Note: the PDK is modified. The flow below ran on IHP SG13G2 with a modified .lib file, in which the cells' delays, pin capacitances and power were randomly rescaled. The results are therefore not those of the original IHP SG13G2. The other PDK files (.lef, .gds, wire RC) are unchanged.

File: src/rtl/address_decode_regbank.sv
// Register bank with a built-in byte-address decoder and a valid/ready request/response port.
// Each register drives a slice of a flat output bus plus a one-cycle write pulse.
module address_decode_regbank #(
    parameter logic [31:0]              OFFSET        = 32'h0,
    parameter int unsigned              ADDRESS_STEP  = 4,
    parameter int unsigned              NUM_ADDRESSES = 32,
    parameter int unsigned              DATA_WIDTH    = 32,
    parameter logic [DATA_WIDTH-1:0]    RESET_VALUE   = '0,
    parameter logic [NUM_ADDRESSES-1:0] RO_MASK       = '0
) (
    input  logic                                  i_clk,
    input  logic                                  i_reset,
    input  logic                                  i_req_valid,
    output logic                                  o_req_ready,
    input  logic                                  i_req_write,
    input  logic [31:0]                           i_address,
    input  logic [DATA_WIDTH-1:0]                 i_write_data,
    input  logic [DATA_WIDTH/8-1:0]               i_write_strobe,
    output logic                                  o_resp_valid,
    input  logic                                  i_resp_ready,
    output logic [DATA_WIDTH-1:0]                 o_resp_data,
    output logic                                  o_resp_error,
    output logic [NUM_ADDRESSES*DATA_WIDTH-1:0]   o_reg_values,
    output logic [NUM_ADDRESSES-1:0]              o_write_pulse
);

    localparam int unsigned STRB_W = DATA_WIDTH / 8;
    localparam int unsigned IDX_W  = (NUM_ADDRESSES > 1) ? $clog2(NUM_ADDRESSES) : 1;

    typedef enum logic {
        ST_IDLE = 1'b0,
        ST_RESP = 1'b1
    } state_t;

    state_t                  r_state;
    logic                    r_req_ready;
    logic                    r_resp_valid;
    logic [DATA_WIDTH-1:0]   r_resp_data;
    logic                    r_resp_error;
    logic [NUM_ADDRESSES-1:0] r_write_pulse;
    logic [DATA_WIDTH-1:0]   r_regs [NUM_ADDRESSES];

    logic [31:0]             w_delta;
    logic [31:0]             w_quot;
    logic                    w_hit;
    logic [IDX_W-1:0]        w_idx;
    logic                    w_ro;
    logic                    w_accept;
    logic                    w_wr_en;

    // Full 32-bit decode: the >= test stops addresses below OFFSET from wrapping into a hit.
    always_comb begin
        w_delta  = i_address - OFFSET;
        w_quot   = w_delta / 32'(ADDRESS_STEP);
        w_hit    = (i_address >= OFFSET) &&
                   ((w_delta % 32'(ADDRESS_STEP)) == 32'd0) &&
                   (w_quot < 32'(NUM_ADDRESSES));
        w_idx    = IDX_W'(w_quot);
        w_ro     = w_hit ? RO_MASK[w_idx] : 1'b1;
        w_accept = (r_state == ST_IDLE) && i_req_valid;
        w_wr_en  = w_accept && i_req_write && w_hit && !w_ro;
    end

    // Request/response handshake FSM with registered response and pulse outputs.
    always_ff @(posedge i_clk) begin
        if (i_reset) begin
            r_state       <= ST_IDLE;
            r_req_ready   <= 1'b1;
            r_resp_valid  <= 1'b0;
            r_resp_data   <= '0;
            r_resp_error  <= 1'b0;
            r_write_pulse <= '0;
        end else begin
            r_write_pulse <= '0;
            case (r_state)
                ST_IDLE: begin
                    if (i_req_valid) begin
                        r_state      <= ST_RESP;
                        r_req_ready  <= 1'b0;
                        r_resp_valid <= 1'b1;
                        r_resp_error <= !w_hit || (i_req_write && w_ro);
                        r_resp_data  <= (!i_req_write && w_hit) ? r_regs[w_idx] : '0;
                        if (w_wr_en) begin
                            r_write_pulse[w_idx] <= 1'b1;
                        end
                    end
                end
                ST_RESP: begin
                    if (i_resp_ready) begin
                        r_state      <= ST_IDLE;
                        r_req_ready  <= 1'b1;
                        r_resp_valid <= 1'b0;
                        r_resp_data  <= '0;
                        r_resp_error <= 1'b0;
                    end
                end
                default: begin
                    r_state <= ST_IDLE;
                end
            endcase
        end
    end

    // Register storage with byte-strobed writes at the accept edge.
    always_ff @(posedge i_clk) begin
        if (i_reset) begin
            for (int i = 0; i < int'(NUM_ADDRESSES); i++) begin
                r_regs[i] <= RESET_VALUE;
            end
        end else if (w_wr_en) begin
            for (int b = 0; b < int'(STRB_W); b++) begin
                if (i_write_strobe[b]) begin
                    r_regs[w_idx][b*8 +: 8] <= i_write_data[b*8 +: 8];
                end
            end
        end
    end

    for (genvar g = 0; g < int'(NUM_ADDRESSES); g++) begin : g_flat
        assign o_reg_values[g*DATA_WIDTH +: DATA_WIDTH] = r_regs[g];
    end

    assign o_req_ready   = r_req_ready;
    assign o_resp_valid  = r_resp_valid;
    assign o_resp_data   = r_resp_data;
    assign o_resp_error  = r_resp_error;
    assign o_write_pulse = r_write_pulse;

endmodule

File: config.mk
export PLATFORM = ihp-sg13g2
export DESIGN_NAME = address_decode_regbank
export DESIGN_NICKNAME = d
export VERILOG_FILES = /design/src/rtl/address_decode_regbank.sv
export SDC_FILE = /design/constraint.sdc
export NUM_CORES = 2
export LEC_CHECK = 0
export BUFFER_PORTS_ARGS = -buffer_cell sg13g2_buf_1
export CAP_MARGIN = 20
export CORE_ASPECT_RATIO = 0.5
export CORE_MARGIN = 35
export CORE_UTILIZATION = 43
export DETAILED_ROUTE_END_ITERATION = 8
export HOLD_SLACK_MARGIN = 0.02
export LIB_FILES = /design/modified/sg13g2_stdcell_typ_1p20V_25C.lib
export PLACE_DENSITY = 0.69
export SLEW_MARGIN = 5
export SYNTH_ARGS = -nofsm -noshare
export SYNTH_HDL_FRONTEND = slang
export SYNTH_SLANG_ARGS = --single-unit
File: constraint.sdc
create_clock -name i_clk -period 3.3 [get_ports i_clk]
set_clock_uncertainty 0.15 [all_clocks]
set_input_delay 0.33 -clock i_clk [delete_from_list [all_inputs] [get_ports i_clk]]
set_output_delay 0.33 -clock i_clk [all_outputs]
set_load 0.01 [all_outputs]
File: ihp-sg13g2_excerpts/config.mk
# From ihp-sg13g2/config.mk (excerpt)
# A value set with ?= is a default, which the design's own settings replace.
export DONT_USE_CELLS += \
sg13g2_lgcp_1 \
sg13g2_sighold \
sg13g2_slgcp_1 \
sg13g2_dfrbp_2
export IO_PLACER_V ?= Metal2
export IO_PLACER_H ?= Metal3
export MIN_ROUTING_LAYER    ?= Metal2
export MAX_ROUTING_LAYER    ?= Metal5
File: ihp-sg13g2_excerpts/tech.lef
# From ihp-sg13g2/lef/sg13g2_tech.lef (excerpt)
LAYER Metal1
  TYPE ROUTING ;
  DIRECTION HORIZONTAL ;
  PITCH 0.42 ;
  WIDTH 0.16 ;
END Metal1
LAYER Metal2
  TYPE ROUTING ;
  DIRECTION VERTICAL ;
  PITCH 0.48 ;
  WIDTH 0.20 ;
END Metal2
LAYER Metal3
  TYPE ROUTING ;
  DIRECTION HORIZONTAL ;
  PITCH 0.42 ;
  WIDTH 0.20 ;
END Metal3
LAYER Metal4
  TYPE ROUTING ;
  DIRECTION VERTICAL ;
  PITCH 0.48 ;
  WIDTH 0.20 ;
END Metal4
LAYER Metal5
  TYPE ROUTING ;
  DIRECTION HORIZONTAL ;
  PITCH 0.42 ;
  WIDTH 0.20 ;
END Metal5
# From ihp-sg13g2/lef/sg13g2_stdcell.lef (excerpt)
SITE CoreSite
  CLASS CORE ;
  SIZE 0.48 BY 3.78 ;
END CoreSite
File: ihp-sg13g2_excerpts/setRC.tcl
# From ihp-sg13g2/setRC.tcl (excerpt)
# kohm/um and pF/um, for estimates until the routed wires are extracted.
set_layer_rc -layer Metal2 -resistance 2.53519E-03 -capacitance 1.69121E-04
set_layer_rc -layer Metal3 -resistance 1.54329E-03 -capacitance 1.82832E-04
set_layer_rc -layer Metal4 -resistance 6.31424E-04 -capacitance 1.66454E-04
set_layer_rc -layer Metal5 -resistance 6.84051E-04 -capacitance 8.57431E-05
set_wire_rc -signal -resistance 2.07259E-03 -capacitance 1.73072E-04
set_wire_rc -clock -resistance 2.48603E-03 -capacitance 1.44812E-04
File: ihp-sg13g2_excerpts/modified/cells.lib
/* modified .lib (not the original values) */
/* An excerpt, not the whole library; the values are the modified ones that the flow read. It holds,
   for a selection of cell families, the type with the most instances after synthesis. Some cells of
   the worst setup path after layout are included. Some of that path's arcs have their delay table,
   with only the index points near the path's slews and loads. Where several tables fit an arc's
   edges, the slowest sets its delay; tables that set no delay on this path are left out. The other
   tables are samples, cut to their first index points. Other cells, attributes and tables are
   omitted. */
/* /design/modified/sg13g2_stdcell_typ_1p20V_25C.lib (modified) */
library (sg13g2_stdcell_typ_1p20V_25C) {
  delay_model : table_lookup;
  capacitive_load_unit (1,pf);
  leakage_power_unit : "1pW";
  time_unit : "1ns";
  voltage_unit : "1V";
  nom_voltage : 1.2;
  power_lut_template (POWER_7x7ds1) {
    variable_1 : input_transition_time;
    variable_2 : total_output_net_capacitance;
  }
  lu_table_template (TIMING_DELAY_7x7ds1) {
    variable_1 : input_net_transition;
    variable_2 : total_output_net_capacitance;
  }
  power_lut_template (passive_POWER_7x1ds1) {
    variable_1 : input_transition_time;
  }
  cell (sg13g2_a21oi_1) {
    area : 9.072;
    cell_leakage_power : 124.78;
    pin (Y) {
      direction : "output";
      function : "!((A1*A2)+B1)";
      max_capacitance : 0.3;
      timing () {
        related_pin : "A1";
        timing_sense : negative_unate;
        timing_type : combinational;
        cell_rise (TIMING_DELAY_7x7ds1) {
          index_1 ("0.0186, 0.0966");
          index_2 ("0.001, 0.0234, 0.039");
          values ( \
            "0.0370591, 0.141175, 0.212301", \
            "0.0573918, 0.166818, 0.238279" \
          );
        }
      }
    }
    pin (A1) {
      direction : "input";
      capacitance : 0.00310434;
    }
    pin (A2) {
      direction : "input";
      capacitance : 0.00314097;
    }
    pin (B1) {
      direction : "input";
      capacitance : 0.00296464;
    }
  }
  cell (sg13g2_and2_1) {
    area : 9.072;
    cell_leakage_power : 107.336;
    pin (X) {
      direction : "output";
      function : "(A*B)";
      max_capacitance : 0.3;
      timing () {
        related_pin : "A";
        timing_sense : positive_unate;
        timing_type : combinational;
        cell_rise (TIMING_DELAY_7x7ds1) {
          index_1 ("0.0186, 0.0966");
          index_2 ("0.001, 0.0234, 0.039");
          values ( \
            "0.0371266, 0.0756459, 0.10012", \
            "0.0551528, 0.0942172, 0.118648" \
          );
        }
      }
    }
    pin (A) {
      direction : "input";
      capacitance : 0.00221203;
    }
    pin (B) {
      direction : "input";
      capacitance : 0.00220642;
    }
  }
  cell (sg13g2_buf_1) {
    area : 7.2576;
    cell_leakage_power : 119.142;
    pin (X) {
      direction : "output";
      function : "A";
      max_capacitance : 0.3;
      timing () {
        related_pin : "A";
        timing_sense : positive_unate;
        timing_type : combinational;
        cell_fall (TIMING_DELAY_7x7ds1) {
          index_1 ("0.0186, 0.0966, 0.174, 0.3294, 0.6408, 1.263");
          index_2 ("0.039, 0.0648, 0.108");
          values ( \
            "0.0913754, 0.128108, 0.189533", \
            "0.113334, 0.150096, 0.21153", \
            "0.127054, 0.163914, 0.225322", \
            "0.146913, 0.183814, 0.245243", \
            "0.174253, 0.211066, 0.27228", \
            "0.210673, 0.247728, 0.308866" \
          );
        }
      }
    }
    pin (A) {
      direction : "input";
      capacitance : 0.00192388;
    }
  }
  cell (sg13g2_dfrbpq_1) {
    area : 48.9888;
    cell_leakage_power : 530.937;
    pin (Q) {
      direction : "output";
      function : "IQ";
      max_capacitance : 0.3;
      timing () {
        related_pin : "CLK";
        timing_sense : non_unate;
        timing_type : rising_edge;
        cell_rise (TIMING_DELAY_7x7ds1) {
          index_1 ("0.0186, 0.0966, 0.174");
          index_2 ("0.001, 0.0234, 0.039");
          values ( \
            "0.135991, 0.192754, 0.230439", \
            "0.168678, 0.225941, 0.263727", \
            "0.19101, 0.248168, 0.285944" \
          );
        }
      }
    }
    pin (CLK) {
      direction : "input";
      capacitance : 0.00315744;
      internal_power () {
        rise_power (passive_POWER_7x1ds1) {
          index_1 ("0.0186, 0.0966");
          values ( \
            "0.0125934, 0.012153" \
          );
        }
      }
    }
    pin (D) {
      direction : "input";
      capacitance : 0.00161837;
    }
    pin (RESET_B) {
      direction : "input";
      capacitance : 0.00579879;
    }
    ff (IQ,IQN) {
      clear : "RESET_B'";
      clocked_on : "CLK";
      next_state : "D";
    }
  }
  cell (sg13g2_dlygate4sd3_1) {
    area : 16.3296;
    pin (X) {
      direction : "output";
      function : "A";
      max_capacitance : 0.3;
      timing () {
        related_pin : "A";
        timing_sense : positive_unate;
        timing_type : combinational;
        cell_fall (TIMING_DELAY_7x7ds1) {
          index_1 ("0.0186, 0.0966");
          index_2 ("0.001, 0.0234");
          values ( \
            "0.229715, 0.279713", \
            "0.257328, 0.307311" \
          );
        }
      }
    }
    pin (A) {
      direction : "input";
      capacitance : 0.00127649;
    }
  }
  cell (sg13g2_inv_1) {
    area : 5.4432;
    cell_leakage_power : 34.0217;
    pin (Y) {
      direction : "output";
      function : "!(A)";
      max_capacitance : 0.3;
      timing () {
        related_pin : "A";
        timing_sense : negative_unate;
        timing_type : combinational;
        cell_rise (TIMING_DELAY_7x7ds1) {
          index_1 ("0.0186, 0.0966, 0.174");
          index_2 ("0.001, 0.0234");
          values ( \
            "0.0150122, 0.0619747", \
            "0.0290784, 0.0929867", \
            "0.0361053, 0.117552" \
          );
        }
      }
    }
    pin (A) {
      direction : "input";
      capacitance : 0.00364166;
    }
  }
  cell (sg13g2_mux2_1) {
    area : 18.144;
    cell_leakage_power : 142.877;
    pin (X) {
      direction : "output";
      function : "(!S*A0)+(S*A1)";
      max_capacitance : 0.3;
      timing () {
        related_pin : "S";
        timing_sense : negative_unate;
        timing_type : combinational;
        when : "(A0 * !A1)";
        cell_fall (TIMING_DELAY_7x7ds1) {
          index_1 ("0.3294, 0.6408");
          index_2 ("0.001, 0.0234, 0.039");
          values ( \
            "0.208117, 0.26948, 0.303237", \
            "0.249628, 0.311012, 0.344858" \
          );
        }
      }
      internal_power () {
        related_pin : "S";
        rise_power (POWER_7x7ds1) {
          index_1 ("0.0186, 0.0966");
          index_2 ("0.001, 0.0234");
          values ( \
            "0.00707988, 0.00737675", \
            "0.00700864, 0.00729045" \
          );
        }
      }
    }
    pin (A0) {
      direction : "input";
      capacitance : 0.00280836;
    }
    pin (A1) {
      direction : "input";
      capacitance : 0.00291346;
    }
    pin (S) {
      direction : "input";
      capacitance : 0.00510081;
    }
  }
  cell (sg13g2_nand3_1) {
    area : 9.072;
    cell_leakage_power : 98.5188;
    pin (Y) {
      direction : "output";
      function : "!(A*B*C)";
      max_capacitance : 0.3;
    }
    pin (A) {
      direction : "input";
      capacitance : 0.00345572;
    }
    pin (B) {
      direction : "input";
      capacitance : 0.00361139;
    }
    pin (C) {
      direction : "input";
      capacitance : 0.003575;
    }
  }
  cell (sg13g2_nand4_1) {
    area : 10.8864;
    pin (Y) {
      direction : "output";
      function : "!(A*B*C*D)";
      max_capacitance : 0.3;
      timing () {
        related_pin : "A";
        timing_sense : negative_unate;
        timing_type : combinational;
        cell_fall (TIMING_DELAY_7x7ds1) {
          index_1 ("0.174, 0.3294");
          index_2 ("0.0648, 0.108");
          values ( \
            "0.585269, 0.900606", \
            "0.648731, 0.963833" \
          );
        }
      }
    }
    pin (A) {
      direction : "input";
      capacitance : 0.00344524;
    }
    pin (B) {
      direction : "input";
      capacitance : 0.00361241;
    }
    pin (C) {
      direction : "input";
      capacitance : 0.00363488;
    }
    pin (D) {
      direction : "input";
      capacitance : 0.00359921;
    }
  }
  cell (sg13g2_nor2_2) {
    area : 10.8864;
    pin (Y) {
      direction : "output";
      function : "!(A+B)";
      max_capacitance : 0.3;
      timing () {
        related_pin : "A";
        timing_sense : negative_unate;
        timing_type : combinational;
        cell_rise (TIMING_DELAY_7x7ds1) {
          index_1 ("0.174, 0.3294");
          index_2 ("0.0648, 0.108");
          values ( \
            "0.251833, 0.362307", \
            "0.297456, 0.412191" \
          );
        }
      }
    }
    pin (A) {
      direction : "input";
      capacitance : 0.00632562;
    }
    pin (B) {
      direction : "input";
      capacitance : 0.00610871;
    }
  }
  cell (sg13g2_nor2b_1) {
    area : 9.072;
    cell_leakage_power : 71.6419;
    pin (Y) {
      direction : "output";
      function : "!(A+!B_N)";
      max_capacitance : 0.3;
      internal_power () {
        related_pin : "B_N";
        rise_power (POWER_7x7ds1) {
          index_1 ("0.0186, 0.0966, 0.174");
          index_2 ("0.001, 0.0234");
          values ( \
            "0.00423486, 0.0043972", \
            "0.00413817, 0.00434596", \
            "0.0041058, 0.00429665" \
          );
        }
      }
    }
    pin (A) {
      direction : "input";
      capacitance : 0.00318659;
    }
    pin (B_N) {
      direction : "input";
      capacitance : 0.00246986;
    }
  }
  cell (sg13g2_nor3_2) {
    area : 16.3296;
    pin (Y) {
      direction : "output";
      function : "!(A+B+C)";
      max_capacitance : 0.6;
      timing () {
        related_pin : "B";
        timing_sense : negative_unate;
        timing_type : combinational;
        cell_rise (TIMING_DELAY_7x7ds1) {
          index_1 ("0.0966, 0.174");
          index_2 ("0.001, 0.0468");
          values ( \
            "0.0785344, 0.262669", \
            "0.0913484, 0.285714" \
          );
        }
      }
    }
    pin (A) {
      direction : "input";
      capacitance : 0.00627806;
    }
    pin (B) {
      direction : "input";
      capacitance : 0.00626946;
    }
    pin (C) {
      direction : "input";
      capacitance : 0.00607332;
    }
  }
  cell (sg13g2_o21ai_1) {
    area : 9.072;
    cell_leakage_power : 92.4472;
    pin (Y) {
      direction : "output";
      function : "!((A1+A2)*B1)";
      max_capacitance : 0.3;
      timing () {
        related_pin : "A1";
        timing_sense : negative_unate;
        timing_type : combinational;
        cell_rise (TIMING_DELAY_7x7ds1) {
          index_1 ("0.0186, 0.0966");
          index_2 ("0.001, 0.0234");
          values ( \
            "0.0541416, 0.181138", \
            "0.0772321, 0.207386" \
          );
        }
      }
    }
    pin (A1) {
      direction : "input";
      capacitance : 0.00289953;
    }
    pin (A2) {
      direction : "input";
      capacitance : 0.00287292;
    }
    pin (B1) {
      direction : "input";
      capacitance : 0.00276028;
    }
  }
  cell (sg13g2_tiehi) {
    area : 7.2576;
    cell_leakage_power : 56.3241;
    pin (L_HI) {
      direction : "output";
      function : "1";
    }
  }
}
# results with the modified .lib
* Word-level counts from Yosys, hierarchy flattened
Memory sizes are Yosys's and may differ from the RTL's.
Index checks and enable logic that the tools add are counted.
Widths: inputs -> output; s select.
** Storage, ports and cells
- Flip-flop bits (word level) :: 68
- Memory bits (writable) :: 1024
- ROM bits :: 32
- Bits of input ports :: 73
- Word-level logic and storage cells :: 72
- Memories kept :: 2
** Memories
- r_regs :: depth 32, width 32, rd ports 33, clocked after Yosys merged registers in 0, write ports 32, RTL line 41 : logic [DATA_WIDTH-1:0] r_regs [NUM_ADDRESSES];
- (no name shown) :: depth 32, width 1, rd ports 1, clocked after Yosys merged registers in 0, write ports 0, RTL line 59 : w_ro = w_hit ? RO_MASK[w_idx] : 1'b1;
** Operators by class
- Order comparisons :: 3
- Eq/ne operators :: 2
- Muxes and demuxes :: 40
- Bitwise operators :: 3
- Reductions and logical operators :: 16
** Operator list (count)
- $mux 32 :: 4
- $pmux 32 s2 :: 1
- $logic_not 32->1 :: 1
- $reduce_or 32->1 :: 1
- $lt 30x6->1 const B :: 1
- $mux 1 :: 28
- $logic_and 1x1->1 :: 8
- $pmux 1 s2 :: 4
- $lt 5x6->1 const B :: 1
- $demux 1 s5 :: 1
- $ge 5x1->1 const B :: 1
- $mux 5 :: 1
- $mux 4 :: 1
- $ne 2x2->1 const B :: 2
- $reduce_or 4->1 :: 1
- $logic_not 1->1 :: 3
- $not 1->1 :: 3
- $reduce_and 2->1 :: 1
- $logic_or 1x1->1 :: 1

* Logic depth before layout (Yosys ltp)
- Word-level depth :: 10
- Gate-level depth with buffers :: 10

* Worst setup path before layout
No wires, ideal clock.
- Kind :: in2reg
- Start point :: input port i_address[26]
- End point :: memory r_regs[10][0]
- Library setup time :: 0.106 ns
- Arrival :: 1.061 ns
- Required time :: 3.044 ns
- Setup slack :: 1.983 ns
- Stages :: 9
- Path buffers :: 4
- Cells stage by stage :: nor4_1 -> and3_1 -> buf_1 -> nand4_1 -> buf_4 -> buf_8 -> nor2_2 -> buf_8 -> mux2_1
** RTL lines
- start: declaration :: RTL line 16 : input logic [31:0] i_address,
- end: declaration :: RTL line 41

* The excerpt's cells in the synthesized netlist
** Instances and area
- mux2_1 :: count 1536, area 27869.2 um^2
- dfrbpq_1 :: count 1092, area 53495.8 um^2
- nor2b_1 :: count 1034, area 9380.4 um^2
- nand3_1 :: count 465, area 4218.5 um^2
- buf_1 :: count 333, area 2416.8 um^2
- nand4_1 :: count 132, area 1437.0 um^2
- nor2_2 :: count 128, area 1393.5 um^2
- o21ai_1 :: count 34, area 308.4 um^2
- and2_1 :: count 5, area 45.4 um^2
- nor3_2 :: count 2, area 32.7 um^2
- a21oi_1 :: count 2, area 18.1 um^2
- tiehi :: count 1, area 7.3 um^2
- inv_1 :: count 1, area 5.4 um^2
- types not in the excerpt (13) :: count 488, area 6760.5 um^2
- total :: count 5253, area 107388.9 um^2

* Slew, load and delay along the final worst setup path
Loads are pin plus wire capacitance. Wire resistance can move a delay away from a plain table lookup.
** Start of the path
- Kind :: in2reg
- Input arrival :: 0.3300 ns
** Arcs
- dlygate4sd3_1 :: timing arc A to X, edges fall to fall, input wire delay 0.0001 ns, input transition 0.0002 ns, fanout 1, load capacitance 0.0037 pF, cell delay 0.2293 ns, arrival at the output 0.5594 ns
- buf_1 :: timing arc A to X, edges fall to fall, input wire delay 0.0000 ns, input transition 0.0250 ns, fanout 7, load capacitance 0.0474 pF, cell delay 0.1042 ns, arrival at the output 0.6637 ns
- nor3_2 :: timing arc B to Y, edges fall to rise, input wire delay 0.0017 ns, input transition 0.0969 ns, fanout 4, load capacitance 0.0250 pF, cell delay 0.1747 ns, arrival at the output 0.8401 ns
- nand4_1 :: timing arc A to Y, edges rise to fall, input wire delay 0.0006 ns, input transition 0.1758 ns, fanout 5, load capacitance 0.0698 pF, cell delay 0.6190 ns, arrival at the output 1.4597 ns
- buf_1 :: timing arc A to X, edges fall to fall, input wire delay 0.0031 ns, input transition 0.7174 ns, fanout 8, load capacitance 0.1006 pF, cell delay 0.2644 ns, arrival at the output 1.7271 ns
- nor2_2 :: timing arc A to Y, edges fall to rise, input wire delay 0.0021 ns, input transition 0.2020 ns, fanout 8, load capacitance 0.1010 pF, cell delay 0.3483 ns, arrival at the output 2.0775 ns
- mux2_1 :: timing arc S to X, edges rise to fall, input wire delay 0.0082 ns, input transition 0.3983 ns, fanout 1, load capacitance 0.0064 pF, cell delay 0.2319 ns, arrival at the output 2.3176 ns
** End of the path
- Arrival :: 2.3177 ns
- Required time :: 3.2879 ns
- Setup slack :: 0.9702 ns

# results with the modified .lib
==> metrics list <==
- The run finished, with violations left.
* Largest net degree at the start of global routing: 17
- Unrepaired setup endpoints after global routing: false
- Via count normalized by instance count: 6.24
- After synthesis, flip-flops and latches occupy 49.8% of the total area.
- The detailed router put a total of between 150 and 200 mm of wire on Metal2.
- Clock latency at the later pin of the worst-skew pair: between 200 and 300 ps
* Diode count: 0
- Synthesis produced roughly 5300 cells.
* Power density over the cells: 270 mW/mm^2
- DIE AREA: 0.329 mm^2
- The die is approximately 420 um tall.
* Count of cell types in the netlist: 26
- The via count of the first global-routing pass is 47033.
- Port buffering added roughly 1200 buffers.
- Category of the worst setup path launch point: input port
* Metal4 routed wirelength: 22.3 mm
* Total CTS buffers: between 150 and 200
- Required time of the critical path: approximately 3300 ps
- Overall power: 35000 uW
- The first global-routing pass estimated 472 mm of wire.
- Count of final max-slew check failures: 0
* Final HPWL from detailed placement: around 300 mm
* Clk root buf: buf_16
* Slew at the pin with the worst max-slew slack: between 800 and 900 ps
- For this design the static power due to leakage is about 7.6 uW.
- Number of search-and-repair iterations in the first detailed-routing pass: 5
- After synthesis the cells add up to ~0.11 mm^2.
* Number of placement rows: about 90
- After detailed routing, no signal wire sits above Metal5.
- Shortest period the worst path allows: 2330 ps
* GP Congestion: around 0.58
- Die outline width: around 780 um
- Pin placement for this block handled about 1200 I/O pins.
* Vias: around 48000
* Number of max-fanout violations in the final report: 1
- Total of fill cells in the finished design: 13633
* Number of tapcells: 0
- In the global route stage, overall resource usage came out at a little over an eighth.
- For this run, the number of Yosys warnings is 1.
* Initial core utilization: between 40 and 50%
- Number of setup buffers added after CTS: 0
- TNS Setup: 0 ps
- Metal3 wire len: 139 mm
- Dividing the final minimum period by the clock period gives between 70% and 80%.
- Maximum clock frequency: 429 MHz
- After clock tree synthesis, the flow added hold-fix buffers numbering 8.
* IR Drop Worst-Case VDD: around 11000 uV
- Each instance of the synthesized netlist takes up on average 20.4 um^2.
* Fraction of post-synthesis cell area in the top cell type by area: between 40% and 50%
- By count the netlist is led by mux2_1 (1536), dfrbpq_1 (1092), nor2b_1 (1034), nand3_1 (465), buf_1 (333).
- Yosys instantiated no cell more often than mux2_1.
- TritonCTS built the clock tree.
- The clock passes through at most 4 buffers.
- Measured against its own limit, the worst slew margin works out to between 60 and 70%.
- STA classifies the critical path endpoint as a register.
- Data on the critical path arrives at its endpoint at 2320 ps.
- Final #Nets: a little under 8000
* Remaining global-route overflow: 0
- Clock sinks: 1092
- Predominant post-synthesis flop cell: dfrbpq_1
* Average detailed-routed wire length per instance: 46.5 um
* Synth Register Bits: approximately 1100
- In this run, post-CTS repair resized a total of 0 instances.
- Area of the core: around 0.25 mm^2
- In the routed design, unresolved DRC markers number 0.
- Clock transition at the registers of the reported paths: roughly 20 ps
- Critical path fanouts, max: 8
* Final setup violation count: 0
- Placed cell area: approximately 0.12 mm^2
- Counting tap cells, the placed design contains a total of ~7500 instances.
- The number of antenna violations at the first check in global routing is 0.
- Ranked by total cell area, the synthesized netlist is headed by dfrbpq_1 (50%), mux2_1 (26%), nor2b_1 (8.7%).
- Ratio of cells with drive above 1 in the final layout: under 10%
- Worst hold path type: reg -> reg
- The count of cells in the finished layout, fillers not included, comes to slightly below 8000.
* Number of levels in the clock H-tree: 5
- DR iter-0 viols: roughly 4400
- Total length of routed wires: around 360 mm
- Violations in the final reports: max-fanout violations
* Design Area, Final: 0.130 mm^2
* Area growth syn-to-layout: 20.7%
- Hold Vio Cnt, Final: 0
- Count of max-cap constraint violations: 0
- Final antenna-violating net count: 0
- dfrbpq_1 takes more of the synthesized area than any other cell.
* Critical path type: in -> reg
[area by class of cell]
| class | instances | area [um^2] | share of cell area [%] |
|---|---|---|---|
| Inverter | 1 | 5.44 | 0.00420 |
| Timing Repair Buffer | 1776 | 13000 | 10.0 |
| Clock inverter | 1 | 10.9 | 0.00840 |
| Sequential cell | 1092 | 53500 | 41.3 |
| Clock buffer | 195 | 8850 | 6.82 |
| Multi-Input combinational cell | 3544 | 46400 | 35.8 |
| Tie cell | 1092 | 7930 | 6.11 |
[final timing paths]
check                 startpoint  depth (start not counted)  slack [ps]              to
setup reg to reg         r_state                          6        1030  r_regs[28][20]
setup / recovery         i_reset                          7         970  r_regs[28][20]
hold reg to reg   o_resp_data[0]                          2          90  o_resp_data[0]
hold / removal    o_resp_data[0]                          2          90  o_resp_data[0]
[cells in the final DEF, fill, tap and decap left out]
master / n
buf_2: 9
nor2_2: 128
tiehi: 1092
inv_4: 1
nand2b_1: 7
inv_1: 1
nor2_1: 37
and3_1: 1
nand2_1: 112
dfrbpq_1: 1092
and2_1: 5
and4_1: 2
nand3_1: 465
buf_1: 1759
mux2_1: 1536
o21ai_1: 34
dlygate4sd3_1: 8
nand2_2: 4
buf_16: 195
nor3_2: 2
a21o_1: 1
nor3_1: 3
nor4_1: 39
nor2b_1: 1034
a21oi_1: 2
nand4_1: 132
[state kept, by name, summed over array words and instances (netlist names)]
| signal | cells |
|---|---|
| r_regs | 1024 |
| o_resp_data | 32 |
| o_write_pulse | 32 |
| o_req_ready | 1 |
| o_resp_error | 1 |
| o_resp_valid | 1 |
| r_state | 1 |
[power by group]
part / total, uW / internal [uW] / switching (uW)
clock: 13500 / 9060 / 4390
sequential: 20500 / 20500 / 1.27
combinational: 1020 / 231 / 785
total: 35000 / 29800 / 5170
[cell families after synthesis]
logic type,share of synthesized area (%)
AND/OR/NAND/NOR,16.9
AO/OA/AOI/OAI,0.316
other,0.00676
multiplexers,26.0
buffers and inverters,6.97
flip-flops,49.8
[metal layers]
metal,GRT usage [%],vias to the layer above
Metal1,-,22612
Metal5,0.115,-
Metal3,19.0,2007
Metal2,35.1,23318
Metal4,0.840,98
[stage by stage]
step / utilization (%) / worst slack (ps) / hold slack [ps]
floorplan: - / 1980 / 97.4
global placement: 49.1 / 811 / 82.8
detailed placement: 49.1 / 788 / 86.3
CTS: 52.8 / 911 / 20.4
global route: 52.8 / 754 / 28.1
finish: 52.8 / 970 / 90.7
[critical path: stages]
cell and delay [ps]:
dlygate4sd3_1 230, buf_1 100, nor3_2 170, nand4_1 620, buf_1 260, nor2_2 350
mux2_1 230
Note: power is estimated with default switching activity, not from simulation.
